File: config.mk
export PLATFORM = asap7
export DESIGN_NAME = io_mmio_controller
export DESIGN_NICKNAME = d
export VERILOG_FILES = /design/src/rtl/io_mmio_controller_pkg.sv /design/src/rtl/io_counter.sv /design/src/rtl/io_mmio_controller.sv
export SDC_FILE = /design/constraint.sdc
export NUM_CORES = 1
export LEC_CHECK = 0
export BUFFER_PORTS_ARGS = -buffer_cell BUFx4_ASAP7_75t_R
export CELL_PAD_IN_SITES_DETAIL_PLACEMENT = 1
export CELL_PAD_IN_SITES_GLOBAL_PLACEMENT = 2
export CORE_MARGIN = 1
export CORE_UTILIZATION = 34
export CORNER = BC
export CTS_CLUSTER_SIZE = 12
export DETAILED_ROUTE_END_ITERATION = 10
export GPL_ROUTABILITY_DRIVEN = 0
export MAX_ROUTING_LAYER = M5
export PLACE_DENSITY = 0.76
export SETUP_SLACK_MARGIN = 5.0
export SLEW_MARGIN = 30
export SYNTH_ARGS = -nofsm -noshare
export SYNTH_HDL_FRONTEND = slang
export SYNTH_SLANG_ARGS = --single-unit
File: constraint.sdc
# times in ps, capacitances in fF
create_clock -name clk -period 230 [get_ports clk]
set_clock_uncertainty 10 [all_clocks]
set_input_delay 11.5 -clock clk [delete_from_list [all_inputs] [get_ports clk]]
set_output_delay 11.5 -clock clk [all_outputs]
set_load 5 [all_outputs]
File: src/rtl/io_mmio_controller_pkg.sv
// rtl/io_mmio_controller_pkg.sv - shared constants and types for the IO MMIO controller
package io_mmio_controller_pkg;

  localparam logic [3:0] IO_REGION    = 4'b1000;

  localparam logic [7:0] IO_STATUS    = 8'h00;
  localparam logic [7:0] IO_RX_DATA   = 8'h04;
  localparam logic [7:0] IO_TX_DATA   = 8'h08;
  localparam logic [7:0] IO_CYCLE_CNT = 8'h10;
  localparam logic [7:0] IO_INST_CNT  = 8'h14;
  localparam logic [7:0] IO_CNT_RST   = 8'h18;

  typedef enum logic {
    TX_EMPTY = 1'b0,
    TX_FULL  = 1'b1
  } tx_state_e;

endpackage

File: src/rtl/io_counter.sv
// rtl/io_counter.sv - wrapping counter with enable and synchronous clear (clear wins)
module io_counter #(
  parameter int WIDTH = 32
) (
  input  logic             clk,
  input  logic             rst_n,
  input  logic             en,
  input  logic             clr,
  output logic [WIDTH-1:0] count
);

  logic [WIDTH-1:0] r_count;

  always_ff @(posedge clk or negedge rst_n) begin
    if (!rst_n) begin
      r_count <= '0;
    end else if (clr) begin
      r_count <= '0;
    end else if (en) begin
      r_count <= r_count + WIDTH'(1);
    end
  end

  assign count = r_count;

endmodule

File: src/rtl/io_mmio_controller.sv
// rtl/io_mmio_controller.sv - MMIO register block: UART tx/rx byte buffers and cycle/instret counters
module io_mmio_controller
  import io_mmio_controller_pkg::*;
#(
  parameter int CNT_WIDTH     = 32,
  parameter int ADDR_LSB_BITS = 8
) (
  input  logic        clk,
  input  logic        rst_n,
  input  logic        stall,
  input  logic [31:0] addr,
  input  logic [31:0] wdata,
  input  logic [3:0]  io_trans,
  input  logic        io_recv,
  input  logic        inst_retired,
  output logic [31:0] rdata,
  output logic [7:0]  uart_tx_data,
  output logic        uart_tx_valid,
  input  logic        uart_tx_ready,
  input  logic [7:0]  uart_rx_data,
  input  logic        uart_rx_valid,
  output logic        uart_rx_ready
);

  tx_state_e r_tx_state;
  tx_state_e w_tx_next;
  logic [7:0]  r_tx_buf;
  logic [7:0]  r_rx_buf;
  logic        r_rx_full;
  logic [31:0] r_rdata;
  logic [31:0] w_rdata_nxt;

  logic                     w_in_region;
  logic [ADDR_LSB_BITS-1:0] w_off;
  logic                     w_load;
  logic                     w_store;
  logic                     w_tx_wr;
  logic                     w_rx_rd;
  logic                     w_rx_accept;
  logic                     w_cnt_clr;
  logic [CNT_WIDTH-1:0]     w_cycle_cnt;
  logic [CNT_WIDTH-1:0]     w_inst_cnt;
  logic                     w_unused;

  assign w_in_region = (addr[31:28] == IO_REGION);
  assign w_off       = addr[ADDR_LSB_BITS-1:0];
  assign w_load      = io_recv & ~stall & w_in_region;
  assign w_store     = (io_trans != 4'b0000) & ~stall & w_in_region;

  assign w_tx_wr     = w_store & io_trans[0] & (w_off == ADDR_LSB_BITS'(IO_TX_DATA));
  assign w_rx_rd     = w_load & (w_off == ADDR_LSB_BITS'(IO_RX_DATA));
  assign w_cnt_clr   = w_store & (w_off == ADDR_LSB_BITS'(IO_CNT_RST));
  assign w_rx_accept = uart_rx_valid & ~r_rx_full;

  assign w_unused    = &{1'b0, wdata[31:8], addr[27:ADDR_LSB_BITS]};

  io_counter #(.WIDTH(CNT_WIDTH)) u_cycle_cnt (
    .clk   (clk),
    .rst_n (rst_n),
    .en    (1'b1),
    .clr   (w_cnt_clr),
    .count (w_cycle_cnt)
  );

  io_counter #(.WIDTH(CNT_WIDTH)) u_inst_cnt (
    .clk   (clk),
    .rst_n (rst_n),
    .en    (inst_retired),
    .clr   (w_cnt_clr),
    .count (w_inst_cnt)
  );

  always_ff @(posedge clk or negedge rst_n) begin
    if (!rst_n) begin
      r_tx_state <= TX_EMPTY;
    end else begin
      r_tx_state <= w_tx_next;
    end
  end

  // A store arriving while full is dropped even if the handshake completes that cycle.
  always_comb begin
    w_tx_next = r_tx_state;
    case (r_tx_state)
      TX_EMPTY: if (w_tx_wr)       w_tx_next = TX_FULL;
      TX_FULL:  if (uart_tx_ready) w_tx_next = TX_EMPTY;
      default:                     w_tx_next = TX_EMPTY;
    endcase
  end

  always_ff @(posedge clk or negedge rst_n) begin
    if (!rst_n) begin
      r_tx_buf <= 8'h00;
    end else if (r_tx_state == TX_EMPTY && w_tx_wr) begin
      r_tx_buf <= wdata[7:0];
    end
  end

  // rx_ready depends only on rx_full, so a consume and a refill never share a cycle.
  always_ff @(posedge clk or negedge rst_n) begin
    if (!rst_n) begin
      r_rx_full <= 1'b0;
      r_rx_buf  <= 8'h00;
    end else if (w_rx_accept) begin
      r_rx_full <= 1'b1;
      r_rx_buf  <= uart_rx_data;
    end else if (w_rx_rd) begin
      r_rx_full <= 1'b0;
    end
  end

  always_comb begin
    w_rdata_nxt = 32'h0;
    case (w_off)
      ADDR_LSB_BITS'(IO_STATUS):    w_rdata_nxt = {30'h0, r_rx_full, (r_tx_state == TX_EMPTY)};
      ADDR_LSB_BITS'(IO_RX_DATA):   w_rdata_nxt = {24'h0, r_rx_buf};
      ADDR_LSB_BITS'(IO_CYCLE_CNT): w_rdata_nxt = 32'(w_cycle_cnt);
      ADDR_LSB_BITS'(IO_INST_CNT):  w_rdata_nxt = 32'(w_inst_cnt);
      default:                      w_rdata_nxt = 32'h0;
    endcase
  end

  always_ff @(posedge clk or negedge rst_n) begin
    if (!rst_n) begin
      r_rdata <= 32'h0;
    end else if (w_load) begin
      r_rdata <= w_rdata_nxt;
    end
  end

  assign rdata         = r_rdata;
  assign uart_tx_data  = r_tx_buf;
  assign uart_tx_valid = (r_tx_state == TX_FULL);
  assign uart_rx_ready = ~r_rx_full;

endmodule
==> impl_results.md, run 1 <==
* Nets@finish at 1,030
* Number of distinct library cell variants in the gate-level netlist after synthesis at 34
* Yosys warns at 1
* Kind of start point of the critical path: flop
* Max Clk Rate at 4370 MHz
* Max-cap violations at 0
* Worst hold slack at between 4 and 5 ps
* Floorplan die area at about 330 µm²
* Maximum ir drop on the vdd rail at 7.32 mV
* Switching Share at 31.1%
* Filler Cell Count at roughly 1,700
* Vias in the first global route at 7,036
* Horizontal die dimension at 18.1 µm
* Category of the worst setup path capture point: flop
* Area of all sequential standard cells at 43.2 µm²
* Sum of routed wire length over all layers at ~2400 µm
* Tightest slew margin relative to the limit at 35.8%
* Result of the run: finished clean
* Sequential element share of the synthesized area at 48.9%
* Post-synthesis average cell area at 0.150 µm²
* Area growth from synthesis to layout at 38.7%
* Leading post-synthesis cells by cell area: DFFASRHQNx1_ASAP7_75t_R (49%), OA211x2_ASAP7_75t_R (4.5%), OR3x1_ASAP7_75t_R (4.2%)
* Proportion of netlist area held by the largest area contributor at 48.9%
* Buffer type at the clock tree root: BUFx4_ASAP7_75t_R
* Number of clock buffers inserted by TritonCTS at 17
* Source-to-sink clock delay at the later pin of the worst-skew pair at a little over 60 ps
* Vias after detailed routing at 7,061
* Iteration-0 DRC Markers at 104
* Std cell rows at slightly below 60
* Period utilisation layout at 99.4%
* Area taken by multi-input logic gates at 40.6 µm²
* Category of the most critical setup path: flop to flop
* Switch Pwr at 802 µW
* Avg Vias per Cell at around 6.6
* Mean routed wirelength per cell at 2.21 µm
* Maximum number of pins on one net before global-route repair at 56
* Final global-route overflow total at 0
* Dominant cell type by area after synthesis: DFFASRHQNx1_ASAP7_75t_R
* Critical path fanouts, max at 8
* Port Buffers at 80
* Total power divided by cell area at roughly 21,000 nW/µm²
* Instance count of the mapped netlist at just under 600
* Global-route wire length before repair at 3730 µm
* CTS tree: built
* H-tree depth at 4
* Layout cell share with drive strength beyond 1 at 45.7%
* Int Pwr at ~1800 µW
* Post-layout worst setup margin at 1.37 ps
* GRT Resource Usage Total at 11.7%
* Clock tree sinks at 114
* Least-Margin Pin Slew at a little over 200 ps
* Relative contribution of combinational cells to total power at 30.9%
* Core footprint at 255 µm²
* Hold Violations, Final at 0
* Share of the core filled with cells in the final layout at 47.9%
* Clock power share at a little over a third
* Setup Total Neg Slack at 0 ps
* Setup-violating endpoint count in the final report at 0
* Data arrival time of the critical path at 265 ps
* Register bit count reported by yosys at between 100 and 150
* CTS Buffer Depth at 2
* Half-perimeter wire length after placement at 1660 µm
* Unrepaired setup endpoints after global routing: yes
* Starting density of the core at 34.6%
* # diodes at 0
* Netlist area before placement at 88.3 µm²
* Worst path required time at around 270 ps
* Max-slew violation count at 0
* Final Total Pwr at about 2600 µW
* Static Leak at 0.0745 µW
* Residual DRC count at 0
* Drt pass-1 iters at 4
* I/O pin cnt at 125
* Place WS at -0.302 ps
* Final Critical Period at 229 ps
* Clock slew at reported path FFs at 11 ps
* Die boundary height at 18.1 µm
* Count of antenna-violating nets left after detailed routing at 0
* Kind of path behind the tightest hold check: input port to flop
* Sequential group share of total power at 33.7%
-- kinds of logic (layout without fill, tap and decap cells) --
group / Yosys count / in the layout / synth area share (%)
XOR/XNOR: 20 / 20 / 3.63
other: 1 / 114 / 0.0495
AO/OA/AOI/OAI: 117 / 117 / 15.0
flip-flops: 114 / 114 / 48.9
buffers and inverters: 82 / 339 / 5.27
AND/OR/NAND/NOR: 255 / 256 / 27.1
-- power by group through the flow --
stage	sequential, µW	clock [µW]	combinational (µW)
floorplan	906	0	403
global placement	881	0	726
detailed placement	885	0	733
CTS	869	921	795
global route	877	949	830
finish	870	912	797
-- cell type report --
class / instances / share of cell area, %
sequential: 114 / 35.3
inverter: 49 / 1.75
clock buffer: 25 / 3.87
tap: 118 / 2.81
tie: 114 / 4.07
clock inverter: 7 / 0.428
multi-input combinational: 393 / 33.1
timing repair buffer: 258 / 18.7
-- synth_stat cells, drive strengths merged --
master and number:
OR4 33, OAI22 1, NAND3 1, AND2 28
OA222 1, NAND2 37, OA211 34, XNOR2 2
AND3 33, AND4 2, OR2 40, AOI22 3
OA21 12, AO21 16, TIEHI 1, NOR2 14
INV 49, OR3 46, OA33 1, OAI21 17
DFFASRHQN 114, XOR2 18, AND5 1, OR5 20
OA22 1, BUF 33, AOI21 31
-- registers in the layout, summed over array words and instances (netlist names) --
| signal | cells |
|---|---|
| r_rx_full | 1 |
| u_cycle_cnt.count | 32 |
| r_rx_buf | 8 |
| uart_tx_valid | 1 |
| uart_tx_data | 8 |
| rdata | 32 |
| u_inst_cnt.count | 32 |
-- cells in the final DEF, fill, tap and decap left out, types with 20 or more instances in the layout --
cell type                count
NAND2x1_ASAP7_75t_R         37
BUFx3_ASAP7_75t_R           80
OR3x1_ASAP7_75t_R           41
OA211x2_ASAP7_75t_R         34
INVx1_ASAP7_75t_R           49
TIEHIx1_ASAP7_75t_R        114
OR2x2_ASAP7_75t_R           37
AND2x2_ASAP7_75t_R          28
DFFASRHQNx1_ASAP7_75t_R    114
OR5x1_ASAP7_75t_R           20
AND3x1_ASAP7_75t_R          32
OR4x1_ASAP7_75t_R           29
BUFx2_ASAP7_75t_R           92
AOI21x1_ASAP7_75t_R         31
BUFx4_ASAP7_75t_R           81
-- layer usage --
layer	routed length, µm	share of wire [%]	up-vias	GRT usage, %
M3	1220	51	363	18.7
M6	0	0	0	-
M4	171	7.2	59	2.04
M5	59	2.5	0	2.07
M1	-	-	2675	-
M7	0	0	-	-
M2	932	39	3964	20.7
-- what timing repair did --
item                                    4_1_cts  5_1_grt
pin swaps                                     5       31
hold buffers                                 90        0
endpoints found under the hold margin       109        0
endpoints found under the setup margin       14       15
cloned                                        1        0
gates resized for setup                       2        2
setup buffers                                 4        5
-- final timing paths --
path / from / end / slack, ps / cells after the start
setup / recovery: u_cycle_cnt.count[4] / u_cycle_cnt.count[31] / 1 / 5
hold / removal: io_recv / rdata[2] / 5 / 5
setup reg to reg: u_cycle_cnt.count[4] / u_cycle_cnt.count[31] / 1 / 5
hold reg to reg: rdata[15] / rdata[15] / 29 / 1
max in group asynchronous: rst_n / u_inst_cnt.count[18] / 139 / 5
min in group asynchronous: rst_n / rdata[22] / 7 / 6
-- worst max-delay path, stage by stage (launching register included) --
cell and delay, ps:
DFFASRHQNx1_ASAP7_75t_R 42, OR5x1_ASAP7_75t_R 38, OR4x2_ASAP7_75t_R 43, OR5x1_ASAP7_75t_R 36
XOR2x2_ASAP7_75t_R 27, AND2x2_ASAP7_75t_R 14
-- through the flow --
stage / instances / area (µm²)
6_report: 1078 / 123
5_1_grt: 1078 / 123
4_1_cts: 1073 / 122
3_5_place_dp: 946 / 110
3_3_place_gp: 946 / 110
2_1_floorplan: 702 / 93.3
(Power assumes the default switching activity.)
==> run 2, diff against run 1 <==
- ABC_AREA: default -> 1
- CORE_UTILIZATION: 34 -> 35
- PLACE_DENSITY: 0.76 -> 0.78
==> run 2 against run 1 <==
Compared with the run above:
- critical path depth is 3 higher
- sequential power increased by 6.6%
- cell count is 16% higher
- hold slack worse by 0.18 ps
- synthesized cell count up 34%
- via count rose by 11%
- global-route usage shrank 0.88 points
- maximum frequency increased by 8.0%
- synthesized area up 22%
- total power is 1.6% higher
==> impl_results.md, run 2 <==
* Result of the run: finished clean
* Std cell rows at 64
* Static Leak at 0.0766 µW
* Iteration-0 DRC Markers at 100
* Global-route wire length before repair at 3990 µm
* GRT Resource Usage Total at 10.8%
* Category of the most critical setup path: flop to flop
* Post-synthesis average cell area at between 0.1 and 0.15 µm²
* Max Clk Rate at 4720 MHz
* Top routing layer used: M5
* Total power divided by cell area at 19,000 nW/µm²
* Length of routed wiring on M2 at 1010 µm
* Starting density of the core at roughly 36%
* Area growth from synthesis to layout at 28.2%
* Horizontal die dimension at 19.5 µm
* Maximum ir drop on the vdd rail at 5.72 mV
* Filler Cell Count at 2,048
* Yosys warns at 1
* # diodes at 0
* CTS tree: built
* Period utilisation layout at roughly 90%
* Setup-violating endpoint count in the final report at 0
* Proportion of netlist area held by the largest area contributor at about two fifths
* Number of distinct library cell variants in the gate-level netlist after synthesis at 32
* Die boundary height at 19.5 µm
* Top FF cell, synth: DFFASRHQNx1_ASAP7_75t_R
* Drt pass-1 iters at 3
* Core footprint at 301 µm²
* Final global-route overflow total at 0
* Worst hold slack at 4.46 ps
* Share of the core filled with cells in the final layout at a little under half
* Launching element of the worst setup path: u_cycle_cnt.count[0]
* Mean routed wirelength per cell at 2.01 µm
* Register bit count reported by yosys at 114
* Layout cell share with drive strength beyond 1 at 30.6%
* Tightest slew margin relative to the limit at between 30 and 40%
* Count of antenna-violating nets left after detailed routing at 0
* Max-slew violation count at 0
* Clock slew at reported path FFs at 11 ps
* Least-Margin Pin Slew at roughly 210 ps
* FF-to-FF Start: u_cycle_cnt.count[0]
* Number of clock buffers inserted by TritonCTS at 17
* Postcts setup bufs at 0
* Vias in the first global route at 7,648
* Source-to-sink clock delay at the later pin of the worst-skew pair at 62 ps
* Category of the worst setup path capture point: flop
* Kind of start point of the critical path: flop
* M3 routed WL at 1290 µm
* Final Critical Period at about 210 ps
* Avg Vias per Cell at approximately 6.2
* Most frequent cells in the layout: INVx1_ASAP7_75t_R (123), DFFASRHQNx1_ASAP7_75t_R (114), TIEHIx1_ASAP7_75t_R (114)
* Vias after detailed routing at 7,805
* Data arrival time of the critical path at 248 ps
* Instance count of the mapped netlist at 792
* Most used standard cells in the synthesized netlist: INVx1_ASAP7_75t_R (123), DFFASRHQNx1_ASAP7_75t_R (114), NAND2x1_ASAP7_75t_R (111), NOR2x1_ASAP7_75t_R (111), OAI21x1_ASAP7_75t_R (46)
* Floorplan die area at 381 µm²
* Netlist area before placement at 107 µm²
* M4 wire length at 117 µm
* Max-cap violations at 0
* Unrepaired setup endpoints after global routing: no
* Critical path fanouts, max at 5
* Sum of routed wire length over all layers at roughly 2500 µm
* Share of async-settable or async-resettable flops after synthesis at 100%
* Half-perimeter wire length after placement at ~1900 µm
* CTS Buffer Depth at 2
* Dominant cell type by area after synthesis: DFFASRHQNx1_ASAP7_75t_R
* HP Start: addr[5]
* Most frequently used cell type in the post-synthesis netlist: INVx1_ASAP7_75t_R
* Nets@finish at 1,192
* Maximum number of pins on one net before global-route repair at 51
* Setup Total Neg Slack at 0 ps
* H-tree depth at 4
* Buffer type at the clock tree root: BUFx4_ASAP7_75t_R
* Hold Violations, Final at 0
* Sequential element share of the synthesized area at 40.3%
* Clock tree sinks at ~110
* Residual DRC count at 0
* Leading cell type in the layout, fill and taps excluded: INVx1_ASAP7_75t_R
* Leading post-synthesis cells by cell area: DFFASRHQNx1_ASAP7_75t_R (40%), NAND2x1_ASAP7_75t_R (9.0%), NOR2x1_ASAP7_75t_R (9.0%)
* Worst path required time at 267 ps
* Port Buffers at 80
* Kind of path behind the tightest hold check: input port to flop
* I/O pin cnt at ~130
## run 2: metrics by stage
step	cells	total power, µW	setup WS, ps	cell area, µm²
after floorplan	905	1450	34.5	112
after global routing	1250	2700	8.67	138
after CTS	1250	2640	18.5	138
after global placement	1120	1660	22.5	125
final	1250	2620	18.2	138
after detailed placement	1120	1670	20.4	125
## run 2: cell type report
class / count / area [µm²] / area share (%)
clock buffers: 30 / 5.10 / 3.71
clock inverters: 2 / 0.146 / 0.106
inverters: 130 / 5.82 / 4.23
multi-input cells: 526 / 56.3 / 40.9
flip-flops and latches: 114 / 43.2 / 31.4
well taps: 128 / 3.73 / 2.71
tie cells: 114 / 4.99 / 3.62
repair buffers: 206 / 18.3 / 13.3
## run 2: what timing repair did
action / in CTS / in global routing
hold buffers: 98 / 0
endpoints found under the hold margin: 128 / 0
resized for setup: 0 / 0
## run 2: routing by layer
metal,vias to the layer above,global-route usage (%)
M6,0,-
M7,-,-
M3,244,17.1
M5,0,2.42
M1,3028,-
M2,4443,18.8
M4,90,2.00
## run 2: logic make-up (layout without fill, tap and decap cells)
group	count (synthesis)	count (layout)	synth area share, %
compound gates	140	140	15.7
xor+xnor	3	3	0.448
buf+inv	151	368	7.32
flops	114	114	40.3
other cells	1	114	0.0407
simple gates	383	383	36.2
## run 2: worst paths after layout
path                                         endpoint  slack, ps  cells after the start
worst min register to register               rdata[9]         30                      1
max in group asynchronous        u_inst_cnt.count[23]        135                      5
worst max register to register  u_cycle_cnt.count[20]         18                      8
min in group asynchronous                   rdata[13]         12                      6
worst min-delay path                         rdata[1]          4                      6
worst max-delay path            u_cycle_cnt.count[20]         18                      8
## run 2: critical path, stage by stage, from the launching register on
cell                     delay, ps
DFFASRHQNx1_ASAP7_75t_R         52
NOR2x2_ASAP7_75t_R              19
NAND2x2_ASAP7_75t_R             21
INVx3_ASAP7_75t_R               11
NAND2x1_ASAP7_75t_R             21
NOR3x2_ASAP7_75t_R              24
NAND2x1_ASAP7_75t_R             17
NAND2x1_ASAP7_75t_R              9
NOR2x1_ASAP7_75t_R               8
## run 2: power by group
part	switching, µW	internal [µW]
clock	314	598
sequential	131	796
combinational	428	350
